File: src/rtl/adc_sample_scheduler_if.sv
// adc_sample_scheduler_if: control, ADC handshake and status bundle for the sample scheduler
interface adc_sample_scheduler_if;
  logic        enable;
  logic        adc_data_valid;
  logic [15:0] adc_data_value;
  logic [15:0] thresh_hi;
  logic [15:0] thresh_lo;
  logic        fault_clear;
  logic        adc_start;
  logic [15:0] avg_value;
  logic        avg_valid;
  logic        fault_over;
  logic        fault_under;
  logic        fault_timeout;
  modport master (
    output enable, adc_data_valid, adc_data_value, thresh_hi, thresh_lo, fault_clear,
    input  adc_start, avg_value, avg_valid, fault_over, fault_under, fault_timeout
  );
  modport slave (
    input  enable, adc_data_valid, adc_data_value, thresh_hi, thresh_lo, fault_clear,
    output adc_start, avg_value, avg_valid, fault_over, fault_under, fault_timeout
  );
endinterface

File: src/rtl/adc_sample_scheduler.sv
// adc_sample_scheduler: periodic ADC conversion requests, block averaging and sticky range/timeout faults
module adc_sample_scheduler #(
  parameter int SAMPLE_PERIOD  = 1000,
  parameter int AVG_LOG2       = 2,
  parameter int TIMEOUT_CYCLES = 200,
  parameter int FAULT_COUNT    = 3
) (
  input logic                   clk,
  input logic                   rst,
  adc_sample_scheduler_if.slave bus
);
  localparam int PW = $clog2(SAMPLE_PERIOD);
  localparam int TW = $clog2(TIMEOUT_CYCLES);
  localparam int FW = $clog2(FAULT_COUNT + 1);
  localparam int CW = AVG_LOG2 + 1;
  localparam int AW = 16 + AVG_LOG2;
  localparam logic [2:0] IDLE        = 3'd0;
  localparam logic [2:0] START       = 3'd1;
  localparam logic [2:0] WAIT_DATA   = 3'd2;
  localparam logic [2:0] CHECK       = 3'd3;
  localparam logic [2:0] WAIT_PERIOD = 3'd4;
  localparam logic [PW-1:0] PERIOD_LAST  = PW'(SAMPLE_PERIOD - 1);
  localparam logic [TW-1:0] TIMEOUT_LAST = TW'(TIMEOUT_CYCLES - 1);
  localparam logic [FW-1:0] FAULT_SAT    = FW'(FAULT_COUNT);
  localparam logic [CW-1:0] N            = CW'(1 << AVG_LOG2);
  logic [2:0]    state, state_nx;
  logic [PW-1:0] period_cnt;
  logic [TW-1:0] tmo_cnt;
  logic [AW-1:0] acc;
  logic [CW-1:0] cnt;
  logic [FW-1:0] over_run, under_run, over_nx, under_nx;
  logic [15:0]   avg;
  logic          sample, timed_out, period_end, clr, check;
  assign sample     = state == WAIT_DATA && bus.adc_data_valid;
  assign timed_out  = state == WAIT_DATA && !bus.adc_data_valid && tmo_cnt == TIMEOUT_LAST;
  assign period_end = state == WAIT_PERIOD && period_cnt == PERIOD_LAST;
  assign check      = state == CHECK;
  assign clr        = timed_out || check || (period_end && !bus.enable);
  assign avg        = 16'(acc >> AVG_LOG2);
  assign over_nx    = avg > bus.thresh_hi ? (over_run == FAULT_SAT ? over_run : over_run + FW'(1)) : '0;
  assign under_nx   = avg < bus.thresh_lo ? (under_run == FAULT_SAT ? under_run : under_run + FW'(1)) : '0;
  assign bus.adc_start = state == START;
  always_comb begin
    state_nx = state;
    case (state)
      IDLE:        state_nx = bus.enable ? START : IDLE;
      START:       state_nx = WAIT_DATA;
      WAIT_DATA:   state_nx = sample ? (cnt + CW'(1) == N ? CHECK : WAIT_PERIOD) : timed_out ? WAIT_PERIOD : WAIT_DATA;
      CHECK:       state_nx = WAIT_PERIOD;
      WAIT_PERIOD: state_nx = period_end ? (bus.enable ? START : IDLE) : WAIT_PERIOD;
      default:     state_nx = IDLE;
    endcase
  end
  always_ff @(posedge clk) begin
    if (rst) begin
      state      <= IDLE;
      period_cnt <= '0;
      tmo_cnt    <= '0;
      acc        <= '0;
      cnt        <= '0;
    end else begin
      state      <= state_nx;
      period_cnt <= (state_nx == START || state == IDLE) ? '0 : period_cnt + PW'(1);
      tmo_cnt    <= (state_nx == START || state == IDLE) ? '0 : tmo_cnt + TW'(1);
      acc        <= sample ? acc + AW'(bus.adc_data_value) : clr ? '0 : acc;
      cnt        <= sample ? cnt + CW'(1) : clr ? '0 : cnt;
    end
  end
  always_ff @(posedge clk) begin
    if (rst) begin
      bus.avg_value     <= '0;
      bus.avg_valid     <= 1'b0;
      over_run          <= '0;
      under_run         <= '0;
      bus.fault_over    <= 1'b0;
      bus.fault_under   <= 1'b0;
      bus.fault_timeout <= 1'b0;
    end else begin
      bus.avg_valid     <= check;
      bus.avg_value     <= check ? avg : bus.avg_value;
      over_run          <= check ? over_nx : bus.fault_clear ? '0 : over_run;
      under_run         <= check ? under_nx : bus.fault_clear ? '0 : under_run;
      bus.fault_over    <= (check && over_nx == FAULT_SAT) || (!bus.fault_clear && bus.fault_over);
      bus.fault_under   <= (check && under_nx == FAULT_SAT) || (!bus.fault_clear && bus.fault_under);
      bus.fault_timeout <= timed_out || (!bus.fault_clear && bus.fault_timeout);
    end
  end
endmodule

File: src/flat_wrapper.sv
// flat-port wrapper written by rule: the top's interface ports become plain ports
module adc_sample_scheduler_flat 
#(
  parameter int SAMPLE_PERIOD  = 1000,
  parameter int AVG_LOG2       = 2,
  parameter int TIMEOUT_CYCLES = 200,
  parameter int FAULT_COUNT    = 3
)
  (clk, rst, bus_enable, bus_adc_data_valid, bus_adc_data_value, bus_thresh_hi, bus_thresh_lo, bus_fault_clear, bus_adc_start, bus_avg_value, bus_avg_valid, bus_fault_over, bus_fault_under, bus_fault_timeout);
  adc_sample_scheduler_if bus_i ();
  input logic clk;
  input logic rst;
  input wire logic [$bits(bus_i.enable)-1:0] bus_enable;
  input wire logic [$bits(bus_i.adc_data_valid)-1:0] bus_adc_data_valid;
  input wire logic [$bits(bus_i.adc_data_value)-1:0] bus_adc_data_value;
  input wire logic [$bits(bus_i.thresh_hi)-1:0] bus_thresh_hi;
  input wire logic [$bits(bus_i.thresh_lo)-1:0] bus_thresh_lo;
  input wire logic [$bits(bus_i.fault_clear)-1:0] bus_fault_clear;
  output wire logic [$bits(bus_i.adc_start)-1:0] bus_adc_start;
  output wire logic [$bits(bus_i.avg_value)-1:0] bus_avg_value;
  output wire logic [$bits(bus_i.avg_valid)-1:0] bus_avg_valid;
  output wire logic [$bits(bus_i.fault_over)-1:0] bus_fault_over;
  output wire logic [$bits(bus_i.fault_under)-1:0] bus_fault_under;
  output wire logic [$bits(bus_i.fault_timeout)-1:0] bus_fault_timeout;
  assign bus_i.enable = bus_enable;
  assign bus_i.adc_data_valid = bus_adc_data_valid;
  assign bus_i.adc_data_value = bus_adc_data_value;
  assign bus_i.thresh_hi = bus_thresh_hi;
  assign bus_i.thresh_lo = bus_thresh_lo;
  assign bus_i.fault_clear = bus_fault_clear;
  assign bus_adc_start = bus_i.adc_start;
  assign bus_avg_value = bus_i.avg_value;
  assign bus_avg_valid = bus_i.avg_valid;
  assign bus_fault_over = bus_i.fault_over;
  assign bus_fault_under = bus_i.fault_under;
  assign bus_fault_timeout = bus_i.fault_timeout;
  adc_sample_scheduler #(.SAMPLE_PERIOD(SAMPLE_PERIOD), .AVG_LOG2(AVG_LOG2), .TIMEOUT_CYCLES(TIMEOUT_CYCLES), .FAULT_COUNT(FAULT_COUNT)) u_core (.clk(clk), .rst(rst), .bus(bus_i));
endmodule
File: config.mk
export PLATFORM = ihp-sg13g2
export DESIGN_NAME = adc_sample_scheduler_flat
export DESIGN_NICKNAME = d
export VERILOG_FILES = /design/src/rtl/adc_sample_scheduler_if.sv /design/src/rtl/adc_sample_scheduler.sv /design/src/flat_wrapper.sv
export SDC_FILE = /design/constraint.sdc
export NUM_CORES = 1
export LEC_CHECK = 0
export ABC_AREA = 1
export BUFFER_PORTS_ARGS = -buffer_cell sg13g2_buf_1
export CORE_AREA = 22 22 145 148
export CTS_CLUSTER_DIAMETER = 30
export DETAILED_ROUTE_END_ITERATION = 8
export DIE_AREA = 0 0 167 170
export PLACE_DENSITY = 0.82
export SKIP_CTS_REPAIR_TIMING = 1
export SYNTH_ARGS = -nofsm -noshare
export SYNTH_HDL_FRONTEND = slang
export SYNTH_SLANG_ARGS = --single-unit
File: constraint.sdc
create_clock -name clk -period 2.82 [get_ports clk]
set_clock_uncertainty 0.1 [all_clocks]
set_input_delay 0.564 -clock clk [delete_from_list [all_inputs] [get_ports clk]]
set_output_delay 0.564 -clock clk [all_outputs]
set_load 0.02 [all_outputs]
==> reports/summary.log, run 1 <==
qor: status.status complete, but fails checks
qor: status.failing_checks fanout limit
qor: sta.max_fanout_violation_count 1
qor: cts.ctsRootBufferMaster sg13g2_buf_4
qor: sta.fin_tns_setup 0 ns
qor: grt.grtUsageTotal 7.21%
qor: floorplanning.die-area 28400 um2
qor: placed_design.place.gp.congestion 0.560
qor: min_path.timing.hold.worst_path_depth 1
qor: finish.fillers 853
qor: cts.cts.sink_count 66
qor: cts.clkTransAtPathRegs 0.03 ns
qor: floorplanning.initial_core_util 48.5%
qor: detailed_routing.detail_route.wirelength.metal2 7740 um
qor: critical_path.crit_path_max_incr_delay 0.12 ns
qor: cts.htree_num_levels 4
qor: sta.rsz0062_at_grt no
qor: logic_synthesis.synth.yosys.seq_area_share 43.5%
qor: critical_path.timing.critical_path.depth 21
qor: critical_path.r2r-start u_core.acc[1]$_SDFFE_PP0P_
qor: cts.clock_tree_from_tritoncts done
qor: finish.multi_input_area 3440 um2
qor: finish.layout-drive-gt1-share 6.13%
qor: placed_design.portBuffers 73
qor: sta.final_worst_path_cycle_share 65.3%
qor: critical_path.worstPathBufferInverterCount 2
qor: floorplanning.die_width 167 um
qor: detailed_routing.drtAntennaViolNets 0
qor: cts.clkLatencyLatePin 0.33 ns
qor: logic_synthesis.combinational_family_with_the_most_area_after_synthesis simple AND/OR/NAND/NOR gates
qor: critical_path.rrSetupSlack 1.09 ns
qor: logic_synthesis.post_synth_and_or_nand_nor_area_fraction 29.5%
qor: finish.n_antenna_cell 0
qor: finish.ff_latch_area 3230 um2
qor: logic_synthesis.syn_inst 580
qor: sta.worst-slew-pin-transition 0.306 ns
qor: critical_path.reg2regPathDepth 20
qor: detailed_routing.detail_route.drc_violations 0
qor: finish.areaGrowthSynthToFinish 19.2%
qor: critical_path.path_cells buf_1 -> nand2_2 -> inv_1 -> a21oi_2 -> nand2_2 -> nand3_1 -> nand3_1 -> nand3_1 -> nand2_2 -> nand3_1 -> nand2_2 -> nand2_2 -> nand2_2 -> nand2_2 -> nand2_2 -> nand2_2 -> nand2_2 -> nand2_2 -> nand2_2 -> nand2_2 -> a21oi_1
qor: sta.final_worst_hold_slack 0.167 ns
qor: critical_path.crit_fanout 3
qor: logic_synthesis.post_synth_mux_area_share 0%
qor: critical_path.worstSetupStartpointType primary input
qor: power_and_ir_drop.power_per_cell_area 247 nW/um2
qor: finish.final_core_util 57.8%
qor: critical_path.cp.arrival 1.95 ns
qor: sta.finalHoldViolCount 0
qor: logic_synthesis.synthesized_cell_area 7430 um2
qor: finish.nets 791
qor: critical_path.path_class in -> reg
qor: critical_path.cp-endpoint u_core.acc[17]$_SDFFE_PP0P_
qor: grt.initial_antenna_violation_count 0
qor: critical_path.critical_path.startpoint bus_adc_data_value[1]
qor: job.cap_violations 0
qor: power_and_ir_drop.static_leak 442 nW
qor: floorplanning.placementRows 33
qor: detailed_routing.drt_first_iter_violations 191
qor: grt.wire_length_of_the_first_global_routing_pass 23800 um
qor: logic_synthesis.compound_gate_portion_of_the_synthesized_area 16.5%
qor: detailed_routing.routed_wire_length_per_instance 19.4 um
qor: critical_path.cp_common_cell sg13g2_nand2_2
qor: critical_path.worstSetupEndpointType flop
qor: critical_path.worst-endpoint-required 2.93 ns
qor: sta.slew_headroom 87.8%
qor: detailed_routing.vias_per_cell 5.39
qor: placed_design.hpwlAfterDp 12000 um
qor: detailed_routing.drt_pre_antenna_iters 5
qor: floorplanning.core-area 15300 um2
qor: sta.finalSetupViolations 0
qor: grt.grt_pass1_vias 4002
qor: critical_path.worst_path_dominant_cell_family simple AND/OR/NAND/NOR gates
qor: cts.clock_path_buffers 2
qor: detailed_routing.routed_wirelength 14600 um
qor: logic_synthesis.yosys.area_share.xor_xnor 0.391%
qor: logic_synthesis.postSynthRegisterBits 66
qor: sta.finalWorstPathRequiredPeriod 1.84 ns
qor: placed_design.worst_slack_placed 0.656 ns
qor: cts.cts_buffers 17
qor: power_and_ir_drop.peakVddDrop 0.00418 V
qor: logic_synthesis.synth_cell_type_count 27
qor: sta.post-route-worst-setup-slack 0.979 ns
qor: floorplanning.fp.dieH 170 um
qor: grt.grt_start_max_net_pins 17
qor: floorplanning.num_tap_cells 0
qor: critical_path.cp_slowest_cell sg13g2_nand3_1
qor: sta.fmax 0.543 GHz
qor: grt.global_route.overflow_total 0
qor: min_path.holdCritPathClass reg -> reg
qor: detailed_routing.via_count 4046
qor: logic_synthesis.ys_warn_count 1
qor: detailed_routing.dr_wl_metal4 645 um
qor: floorplanning.design.portCount 74
qor: detailed_routing.metal3RoutedLength 6190 um
qor: logic_synthesis.avgSynthCellArea 12.8 um2
qor: sta.maxSlewViolCount 0
qor: critical_path.crit-reg2reg-capture u_core.acc[17]$_SDFFE_PP0P_
metal layers:
layer	vias up	share of wire [%]	track usage [%]
Metal1	2184	-	-
Metal2	1747	53	18.8
Metal3	115	42	11.0
Metal4	0	4.4	0.114
Metal5	-	0	0
kinds of logic after synthesis:
kind of cell    Yosys count
flops                    66
simple gates            263
xor+xnor                  2
compound gates          130
other cells               1
buf+inv                 118
stage by stage:
step           power (W)  cells  instance area, um2
2_1_floorplan    0.00142    645                7900
3_3_place_gp     0.00147    719                8390
3_5_place_dp     0.00147    719                8390
4_1_cts          0.00220    750                8860
5_1_grt          0.00227    750                8860
6_report         0.00218    750                8860
cell type report:
class | instances | share of cell area [%]
clock buffer | 17 | 4.43
clock inverter | 14 | 0.860
inverter | 102 | 6.54
multi-input combinational | 395 | 38.9
sequential | 66 | 36.5
tie | 66 | 5.41
timing repair buffer | 90 | 7.38
worst register-to-register path, stage delays in order (launching register included):
cell and delay, ns:
sg13g2_dfrbpq_1 0.23, sg13g2_nand2_2 0.08, sg13g2_inv_1 0.05, sg13g2_a21oi_2 0.04, sg13g2_nand2_2 0.04, sg13g2_nand3_1 0.10
sg13g2_nand3_1 0.10, sg13g2_nand3_1 0.12, sg13g2_nand2_2 0.05, sg13g2_nand3_1 0.12, sg13g2_nand2_2 0.06, sg13g2_nand2_2 0.05
sg13g2_nand2_2 0.05, sg13g2_nand2_2 0.05, sg13g2_nand2_2 0.05, sg13g2_nand2_2 0.05, sg13g2_nand2_2 0.04, sg13g2_nand2_2 0.05
sg13g2_nand2_2 0.05, sg13g2_nand2_2 0.05, sg13g2_a21oi_1 0.08
cells in the final DEF (no fill, tap or decap), drive strengths merged:
cell type and n:
nor2 67, a22oi 17, nor4 2, nand3 24, nor2b 5, nand4 5, dfrbpq 66, nand2b 10
xor2 1, nor3 26, o21ai 36, buf 107, nand2 112, xnor2 1, and2 1, tiehi 66
nand3b 11, a21oi 75, inv 116, a21o 2
registers in the layout, summed over array words and instances, names as in the netlist, 2 cells and up:
| signal | count |
|---|---|
| u_core.acc | 18 |
| u_core.bus.avg_value | 16 |
| u_core.cnt | 3 |
| u_core.over_run | 2 |
| u_core.period_cnt | 10 |
| u_core.state | 3 |
| u_core.tmo_cnt | 8 |
| u_core.under_run | 2 |
worst min-delay path by stage:
| stage | startpoint | to |
|---|---|---|
| 2_1_floorplan | u_core.period_cnt[0]$_SDFF_PP0_ | u_core.period_cnt[0]$_SDFF_PP0_ |
| 3_3_place_gp | u_core.period_cnt[0]$_SDFF_PP0_ | u_core.period_cnt[0]$_SDFF_PP0_ |
| 3_5_place_dp | u_core.tmo_cnt[0]$_SDFF_PP0_ | u_core.tmo_cnt[0]$_SDFF_PP0_ |
| 4_1_cts | u_core.tmo_cnt[0]$_SDFF_PP0_ | u_core.tmo_cnt[0]$_SDFF_PP0_ |
| 5_1_grt | u_core.tmo_cnt[0]$_SDFF_PP0_ | u_core.tmo_cnt[0]$_SDFF_PP0_ |
| 6_report | u_core.tmo_cnt[0]$_SDFF_PP0_ | u_core.tmo_cnt[0]$_SDFF_PP0_ |
cell usage after synthesis:
| library cell | instances | area, um2 |
|---|---|---|
| sg13g2_nand3_1 | 24 | 218 |
| sg13g2_o21ai_1 | 36 | 327 |
| sg13g2_and2_1 | 1 | 9.07 |
| sg13g2_nand2b_1 | 9 | 81.6 |
| sg13g2_buf_1 | 13 | 94.3 |
| sg13g2_buf_8 | 3 | 70.8 |
| sg13g2_nor2b_1 | 5 | 45.4 |
| sg13g2_dfrbpq_1 | 66 | 3230 |
| sg13g2_xor2_1 | 1 | 14.5 |
| sg13g2_nor4_1 | 2 | 21.8 |
| sg13g2_nand2_2 | 19 | 207 |
| sg13g2_nand3b_1 | 11 | 140 |
| sg13g2_nor2_2 | 1 | 10.9 |
| sg13g2_tiehi | 1 | 7.26 |
| sg13g2_nor3_1 | 26 | 236 |
| sg13g2_inv_2 | 4 | 29.0 |
| sg13g2_a21o_1 | 2 | 25.4 |
| sg13g2_nand2b_2 | 1 | 14.5 |
| sg13g2_a21oi_1 | 74 | 671 |
| sg13g2_nand4_1 | 5 | 54.4 |
| sg13g2_a21oi_2 | 1 | 14.5 |
| sg13g2_a22oi_1 | 17 | 184 |
| sg13g2_nor2_1 | 66 | 479 |
| sg13g2_xnor2_1 | 1 | 14.5 |
| sg13g2_nand2_1 | 93 | 675 |
| sg13g2_inv_4 | 3 | 32.7 |
| sg13g2_inv_1 | 95 | 517 |
report_power, final:
| group | switching (W) | internal (W) | total (W) |
|---|---|---|---|
| Combinational | 0.000104 | 0.0000550 | 0.000159 |
| Sequential | 0.0000114 | 0.00129 | 0.00130 |
| Clock | 0.000279 | 0.000442 | 0.000721 |
(Power assumes the default switching activity.)
==> inputs of run 2 (changes only) <==
--- a/config.mk
+++ b/config.mk
@@ -11,7 +11,7 @@
 export CTS_CLUSTER_DIAMETER = 30
 export DETAILED_ROUTE_END_ITERATION = 8
 export DIE_AREA = 0 0 167 170
-export PLACE_DENSITY = 0.82
+export PLACE_DENSITY = 0.85
 export SKIP_CTS_REPAIR_TIMING = 1
 export SYNTH_ARGS = -nofsm -noshare
 export SYNTH_HDL_FRONTEND = slang
==> constraint.sdc (replaced) <==
create_clock -name clk -period 1.58 [get_ports clk]
set_clock_uncertainty 0.1 [all_clocks]
set_input_delay 0.316 -clock clk [delete_from_list [all_inputs] [get_ports clk]]
set_output_delay 0.316 -clock clk [all_outputs]
set_load 0.02 [all_outputs]
==> run 2 against run 1 <==
The run ends with fanout limit, setup timing unresolved. Register-to-register slack worse by 1.2 ns. Flip-flop and latch count did not move. Total power rose by 81%. Critical path type is now reg -> reg. Critical endpoint is now u_core.acc[14]$_SDFFE_PP0P_. Largest cell class unchanged. Largest power group unchanged.
==> reports/summary.log, run 2 (synthesized netlist as in run 1, its figures left out) <==
qor: grt.initial_antenna_violation_count 0 [unchanged]
qor: cts.clock_tree_from_tritoncts done
qor: critical_path.cp.arrival 1.78 ns [-0.17 ns]
qor: sta.final_worst_path_cycle_share 106%
qor: grt.grtUsageTotal 7.86% [+0.65 points]
qor: critical_path.worst-endpoint-required 1.69 ns [-1.24 ns]
qor: grt.grt_start_max_net_pins 17 [unchanged]
qor: sta.final_worst_hold_slack 0.0503 ns [-0.117 ns]
qor: job.cap_violations 0 [unchanged]
qor: grt.global_route.overflow_total 0 [unchanged]
qor: sta.fmax 0.599 GHz
qor: placed_design.portBuffers 73 [unchanged]
qor: placed_design.hpwlAfterDp 12900 um [+7.1%]
qor: critical_path.worstSetupStartpointType flop
qor: grt.gr-usage-metal2 21.3% [+2.5 points]
qor: cts.clkLatencyLatePin 0.34 ns [about the same]
qor: cts.clkTransAtPathRegs 0.03 ns [about the same]
qor: detailed_routing.via_count 4422 [+9.3%]
qor: min_path.timing.hold.worst_path_depth 2 [+1]
qor: critical_path.crit_fanout 3 [unchanged]
qor: sta.finalWorstPathRequiredPeriod 1.67 ns
qor: sta.slew_headroom 91.8% [+4.0 points]
qor: critical_path.path_class reg -> reg
qor: detailed_routing.routed_wire_length_per_instance 19.6 um [+1.0%]
qor: finish.top_registers u_core.acc x18, u_core.bus.avg_value x16, u_core.period_cnt x10
qor: status.failing_checks fanout limit, setup timing
qor: finish.n_antenna_cell 0 [unchanged]
qor: finish.flip_flop_count_of_the_largest_register_after_layout 18 [unchanged]
qor: sta.post-route-worst-setup-slack -0.0887 ns [-1.07 ns]
qor: detailed_routing.vias_per_cell 5.35 [-0.76%]
qor: sta.rsz0062_at_grt yes
qor: grt.grt_use_metal3 11.0% [unchanged]
qor: floorplanning.initial_core_util 48.5% [unchanged]
qor: detailed_routing.routed_wirelength 16200 um [+11%]
qor: sta.finalSetupViolations 6 [+6]
qor: floorplanning.core-area 15300 um2 [unchanged]
qor: floorplanning.die-area 28400 um2 [unchanged]
qor: grt.grt_pass1_vias 4179 [+4.4%]
qor: grt.wire_length_of_the_first_global_routing_pass 25600 um [+7.8%]
qor: sta.finalHoldViolCount 0 [unchanged]
qor: critical_path.reg2regPathDepth 18 [-10%]
qor: grt.globalRoute.busiestLayer Metal2
qor: sta.worst-slew-pin-transition 0.206 ns [-0.100 ns]
qor: power_and_ir_drop.report.power.total 0.00395 W [+81%]
qor: grt.groute.layer.metal4.usage 0.633% [+0.52 points]
qor: detailed_routing.drt_first_iter_violations 243 [+27%]
qor: cts.htree_num_levels 4 [unchanged]
qor: detailed_routing.drtAntennaViolNets 0 [unchanged]
qor: detailed_routing.detail_route.drc_violations 0 [unchanged]
qor: cts.ctsRootBufferMaster sg13g2_buf_4
qor: power_and_ir_drop.power_per_cell_area 415 nW/um2 [+68%]
qor: sta.max_fanout_violation_count 1 [unchanged]
qor: cts.cts_buffers 17 [unchanged]
qor: floorplanning.num_tap_cells 0 [unchanged]
qor: finish.commonest_non_fill_non_tap_cell_in_the_layout sg13g2_buf_1
qor: floorplanning.fp.dieH 170 um [unchanged]
qor: detailed_routing.drt_pre_antenna_iters 5 [unchanged]
qor: finish.nets 867 [+9.6%]
qor: power_and_ir_drop.peakVddDrop 0.00974 V [+130%]
qor: cts.clock_path_buffers 2 [unchanged]
qor: critical_path.worstSetupEndpointType flop
qor: floorplanning.design.portCount 74 [unchanged]
qor: finish.layout-drive-gt1-share 9.20% [+3.1 points]
qor: power_and_ir_drop.static_leak 406 nW [-8.2%]
qor: min_path.holdCritPathClass in -> reg
qor: status.status complete, but fails checks
qor: floorplanning.placementRows 33 [unchanged]
qor: finish.top_register u_core.acc
qor: placed_design.place.gp.congestion 0.554 [-1.0%]
qor: floorplanning.die_width 167 um [unchanged]
qor: sta.maxSlewViolCount 0 [unchanged]
qor: finish.areaGrowthSynthToFinish 28.1%
qor: cts.cts.sink_count 66 [unchanged]
qor: finish.mostFrequentLayoutCells sg13g2_buf_1 (160), sg13g2_inv_1 (106), sg13g2_nand2_1 (87), sg13g2_a21oi_1 (70), sg13g2_tiehi (66)
==> run 2: changes by cell type in the layout (fill, tap and decap cells not counted), sizes merged <==
cell  delta
buf     +76
==> run 2: worst max-delay path, stage by stage (launching register included) <==
cell,delay [ns]
sg13g2_dfrbpq_2,0.19
sg13g2_nand2_2,0.06
sg13g2_inv_4,0.03
sg13g2_a21oi_2,0.06
sg13g2_nand2_2,0.04
sg13g2_nand3_1,0.08
sg13g2_nand3_1,0.08
sg13g2_nand3_1,0.13
sg13g2_nand2_1,0.08
sg13g2_nand2_2,0.06
sg13g2_nand2_2,0.04
sg13g2_nand3_1,0.09
sg13g2_nand2_1,0.07
sg13g2_nand3_1,0.10
sg13g2_nand2_2,0.06
sg13g2_nand2_2,0.06
sg13g2_nand3_1,0.05
sg13g2_nand3_1,0.08
sg13g2_a21oi_1,0.08
==> run 2: layout make-up <==
cell class,count,area (um2)
clock buffer,17,392
clock inverter,14,76.2
fill,828,5810
inverter,102,584
multi-input combinational,395,3530
sequential,66,3240
tie,66,479
timing repair buffer,166,1220
==> run 2: through the flow <==
stage / area, um2 / utilization [%] / setup TNS, ns / setup WS, ns / instances
2_1_floorplan: 7900 / - / -0.158 / -0.0531 / 645
3_3_place_gp: 8870 / 57.9 / -1.39 / -0.206 / 784
3_5_place_dp: 8870 / 57.9 / -2.55 / -0.304 / 784
4_1_cts: 9340 / 60.9 / -0.570 / -0.103 / 815
5_1_grt: 9520 / 62.1 / -2.32 / -0.252 / 826
6_report: 9520 / 62.1 / -0.316 / -0.0887 / 826
==> run 2: path summary, 6_finish.rpt <==
check | to | startpoint | slack, ns
worst max-delay path | u_core.acc[14]$_SDFFE_PP0P_ | u_core.acc[0]$_SDFFE_PP0P_ | -0.09
worst min-delay path | u_core.bus.fault_under$_SDFF_PP0_ | rst | 0.05
worst max register to register | u_core.acc[14]$_SDFFE_PP0P_ | u_core.acc[0]$_SDFFE_PP0P_ | -0.09
worst min register to register | u_core.period_cnt[0]$_SDFF_PP0_ | u_core.period_cnt[0]$_SDFF_PP0_ | 0.18
==> run 2: power by group <==
| part | total (W) | switching, W | internal [W] |
|---|---|---|---|
| clock network | 0.00130 | 0.000512 | 0.000789 |
| logic | 0.000326 | 0.000206 | 0.000120 |
| registers | 0.00233 | 0.0000174 | 0.00231 |
==> run 2: metal layers <==
layer	up-vias	wire, um
Metal1	2348	-
Metal3	184	6530
Metal5	-	0
Metal2	1890	8500
Metal4	0	1190
==> inputs of run 3 (changes only) <==
--- a/config.mk
+++ b/config.mk
@@ -11,7 +11,7 @@
 export CTS_CLUSTER_DIAMETER = 30
 export DETAILED_ROUTE_END_ITERATION = 8
 export DIE_AREA = 0 0 167 170
-export PLACE_DENSITY = 0.85
+export PLACE_DENSITY = 0.82
 export SKIP_CTS_REPAIR_TIMING = 1
 export SYNTH_ARGS = -nofsm -noshare
 export SYNTH_HDL_FRONTEND = slang
==> constraint.sdc (replaced) <==
create_clock -name clk -period 2.01 [get_ports clk]
set_clock_uncertainty 0.1 [all_clocks]
set_input_delay 0.402 -clock clk [delete_from_list [all_inputs] [get_ports clk]]
set_output_delay 0.402 -clock clk [all_outputs]
set_load 0.02 [all_outputs]
==> run 3 against run 2 <==
The flow finishes with violations (fanout limit). Largest cell class unchanged. Via count is 7.5% lower. Largest power group unchanged. Cell area is 6.6% lower. Final cell count down 8.7%. Hold slack better by 0.12 ns. Combinational power decreased by 31%.
==> reports/summary.log, run 3 (synthesized netlist as in run 1, its figures left out) <==
qor: status.status complete, but fails checks
qor: status.failing_checks fanout limit
qor: job.cap_violations 0 [unchanged]
qor: critical_path.worstSetupStartpointType flop
qor: detailed_routing.drt_pre_antenna_iters 4 [-1]
qor: floorplanning.num_tap_cells 0 [unchanged]
qor: detailed_routing.drt_first_iter_violations 219 [-9.9%]
qor: sta.max_fanout_violation_count 1 [unchanged]
qor: grt.initial_antenna_violation_count 0 [unchanged]
qor: cts.clkTransAtPathRegs 0.03 ns [about the same]
qor: critical_path.r2r-start u_core.acc[1]$_SDFFE_PP0P_
qor: detailed_routing.routed_wire_length_per_instance 19.7 um [+0.29%]
qor: floorplanning.placementRows 33 [unchanged]
qor: detailed_routing.dr_wl_metal4 619 um [-48%]
qor: placed_design.post-place-cells 723 [-7.8%]
qor: critical_path.cp_slowest_cell sg13g2_dfrbpq_1
qor: sta.finalHoldViolCount 0 [unchanged]
qor: critical_path.path_class reg -> reg
qor: critical_path.path_cells nand2_2 -> inv_1 -> a21oi_2 -> nand2_2 -> nand3_1 -> nand3_1 -> nand3_1 -> nand2_2 -> nand3_1 -> nand2_2 -> nand2_2 -> nand2_2 -> nand2_2 -> nand2_2 -> nand2_2 -> nand2_2 -> nand2_2 -> nand2_2 -> a21oi_1 -> nor2_2
qor: cts.clkLatencyLatePin 0.34 ns [about the same]
qor: cts.htree_num_levels 4 [unchanged]
qor: power_and_ir_drop.report.power.total 0.00307 W [-22%]
qor: min_path.holdCritPathClass reg -> reg
qor: floorplanning.design.portCount 74 [unchanged]
qor: finish.top_register u_core.acc
qor: finish.finalNonFillerCells 754 [-8.7%]
qor: critical_path.critical_path.startpoint u_core.acc[1]$_SDFFE_PP0P_
qor: cts.clock_path_buffers 2 [unchanged]
qor: floorplanning.die-area 28400 um2 [unchanged]
qor: critical_path.rrSetupSlack 0.27 ns [+0.35 ns]
qor: power_and_ir_drop.static_leak 436 nW [+7.3%]
qor: cts.cts_buffers 17 [unchanged]
qor: finish.top_registers u_core.acc x18, u_core.bus.avg_value x16, u_core.period_cnt x10
qor: detailed_routing.detail_route.wirelength.metal2 8040 um [-5.4%]
qor: grt.grtUsageTotal 7.44% [-0.42 points]
qor: finish.mostFrequentLayoutCells sg13g2_inv_1 (109), sg13g2_nand2_1 (93), sg13g2_buf_1 (92), sg13g2_a21oi_1 (74)
qor: floorplanning.die_width 167 um [unchanged]
qor: detailed_routing.metal3RoutedLength 6180 um [-5.4%]
qor: finish.flip_flop_count_of_the_largest_register_after_layout 18 [unchanged]
qor: power_and_ir_drop.power_per_cell_area 346 nW/um2 [-17%]
qor: finish.n_antenna_cell 0 [unchanged]
qor: critical_path.cp-endpoint u_core.acc[16]$_SDFFE_PP0P_
qor: critical_path.crit_path_max_incr_delay 0.23 ns [+0.04 ns]
qor: grt.grt_start_max_net_pins 17 [unchanged]
qor: finish.areaGrowthSynthToFinish 19.7%
qor: critical_path.reg2regPathDepth 20 [+2]
qor: cts.clock_tree_from_tritoncts done
qor: detailed_routing.vias_per_cell 5.42 [+1.3%]
qor: sta.slew_headroom 86.5% [-5.3 points]
qor: critical_path.cp_common_cell sg13g2_nand2_2
qor: floorplanning.initial_core_util 48.5% [unchanged]
qor: detailed_routing.routed_wirelength 14800 um [-8.5%]
qor: placed_design.portBuffers 73 [unchanged]
qor: sta.maxSlewViolCount 0 [unchanged]
qor: floorplanning.core-area 15300 um2 [unchanged]
qor: sta.post-route-worst-setup-slack 0.265 ns [+0.354 ns]
qor: grt.wire_length_of_the_first_global_routing_pass 24600 um [-4.2%]
qor: placed_design.worst_slack_placed 0.0185 ns [+0.322 ns]
qor: sta.final_worst_path_cycle_share 86.8% [-19 points]
qor: detailed_routing.via_count 4089 [-7.5%]
qor: detailed_routing.drtAntennaViolNets 0 [unchanged]
qor: critical_path.crit-reg2reg-capture u_core.acc[16]$_SDFFE_PP0P_
qor: sta.finalSetupViolations 0 [-6]
qor: sta.finalWorstPathRequiredPeriod 1.74 ns [+0.0762 ns]
qor: placed_design.hpwlAfterDp 12100 um [-6.1%]
qor: power_and_ir_drop.peakVddDrop 0.00634 V [-35%]
qor: finish.layout-drive-gt1-share 6.37% [-2.8 points]
qor: critical_path.worstSetupEndpointType flop
qor: critical_path.crit_fanout 3 [unchanged]
qor: sta.worst-slew-pin-transition 0.337 ns [+0.132 ns]
qor: cts.cts.sink_count 66 [unchanged]
qor: detailed_routing.detail_route.drc_violations 0 [unchanged]
qor: grt.global_route.overflow_total 0 [unchanged]
qor: sta.fin_tns_setup 0 ns [+0.316 ns]
qor: sta.fmax 0.573 GHz [-4.4%]
qor: floorplanning.fp.dieH 170 um [unchanged]
qor: critical_path.cp.arrival 1.87 ns [+0.09 ns]
qor: grt.grt_pass1_vias 4000 [-4.3%]
qor: finish.commonest_non_fill_non_tap_cell_in_the_layout sg13g2_inv_1
qor: cts.ctsRootBufferMaster sg13g2_buf_4
qor: finish.nets 795 [-8.3%]
qor: critical_path.worst-endpoint-required 2.13 ns [+0.44 ns]
qor: sta.rsz0062_at_grt no
qor: placed_design.place.gp.congestion 0.556 [+0.27%]
==> run 3: how the worst min path moves through the flow <==
stage                                                from                               to  slack [ns]  depth (start not counted)
final                        u_core.tmo_cnt[0]$_SDFF_PP0_     u_core.tmo_cnt[0]$_SDFF_PP0_        0.17                          1
after global routing                bus_adc_data_value[0]       u_core.acc[0]$_SDFFE_PP0P_        0.19                          3
after CTS                    u_core.tmo_cnt[0]$_SDFF_PP0_     u_core.tmo_cnt[0]$_SDFF_PP0_        0.18                          1
after detailed placement  u_core.period_cnt[0]$_SDFF_PP0_  u_core.period_cnt[0]$_SDFF_PP0_        0.17                          1
after global placement       u_core.tmo_cnt[0]$_SDFF_PP0_     u_core.tmo_cnt[0]$_SDFF_PP0_        0.16                          1
after floorplan           u_core.period_cnt[0]$_SDFF_PP0_  u_core.period_cnt[0]$_SDFF_PP0_        0.15                          1
==> run 3: worst max-delay path: cells and delay by family (launching register included) <==
family / cells / cell delay (ns)
buffers and inverters: 1 / 0.05
DFF: 1 / 0.23
and+or+nand+nor: 17 / 1.12
AOI/OAI and AO/OA: 2 / 0.12
==> run 3: metrics by stage <==
| stage | area [um2] | hold WS [ns] | utilization [%] |
|---|---|---|---|
| 4_1_cts | 8890 | 0.176 | 58.0 |
| 6_report | 8890 | 0.171 | 58.0 |
| 5_1_grt | 8890 | 0.189 | 58.0 |
| 3_5_place_dp | 8420 | 0.166 | 54.9 |
| 3_3_place_gp | 8420 | 0.156 | 54.9 |
| 2_1_floorplan | 7900 | 0.146 | - |
==> run 3: report_power, final <==
group / switching, W / total [W] / internal [W]
Sequential: 0.0000162 / 0.00183 / 0.00181
Clock: 0.000398 / 0.00102 / 0.000621
Combinational: 0.000146 / 0.000225 / 0.0000785
Total: 0.000561 / 0.00307 / 0.00251
==> run 3: cell type report <==
class,count,area [um2]
clock buffer,17,392
sequential,66,3230
tie,66,479
multi-input combinational,395,3440
timing repair buffer,94,686
clock inverter,14,76.2
fill,870,6440
inverter,102,579
==> run 3: routing by layer <==
| metal | vias to the layer above | track usage (%) | share of wire, % |
|---|---|---|---|
| Metal1 | 2197 | - | - |
| Metal3 | 121 | 11.1 | 42 |
| Metal4 | 2 | 0 | 4.2 |
| Metal2 | 1769 | 19.8 | 54 |
| Metal5 | - | 0 | 0.088 |
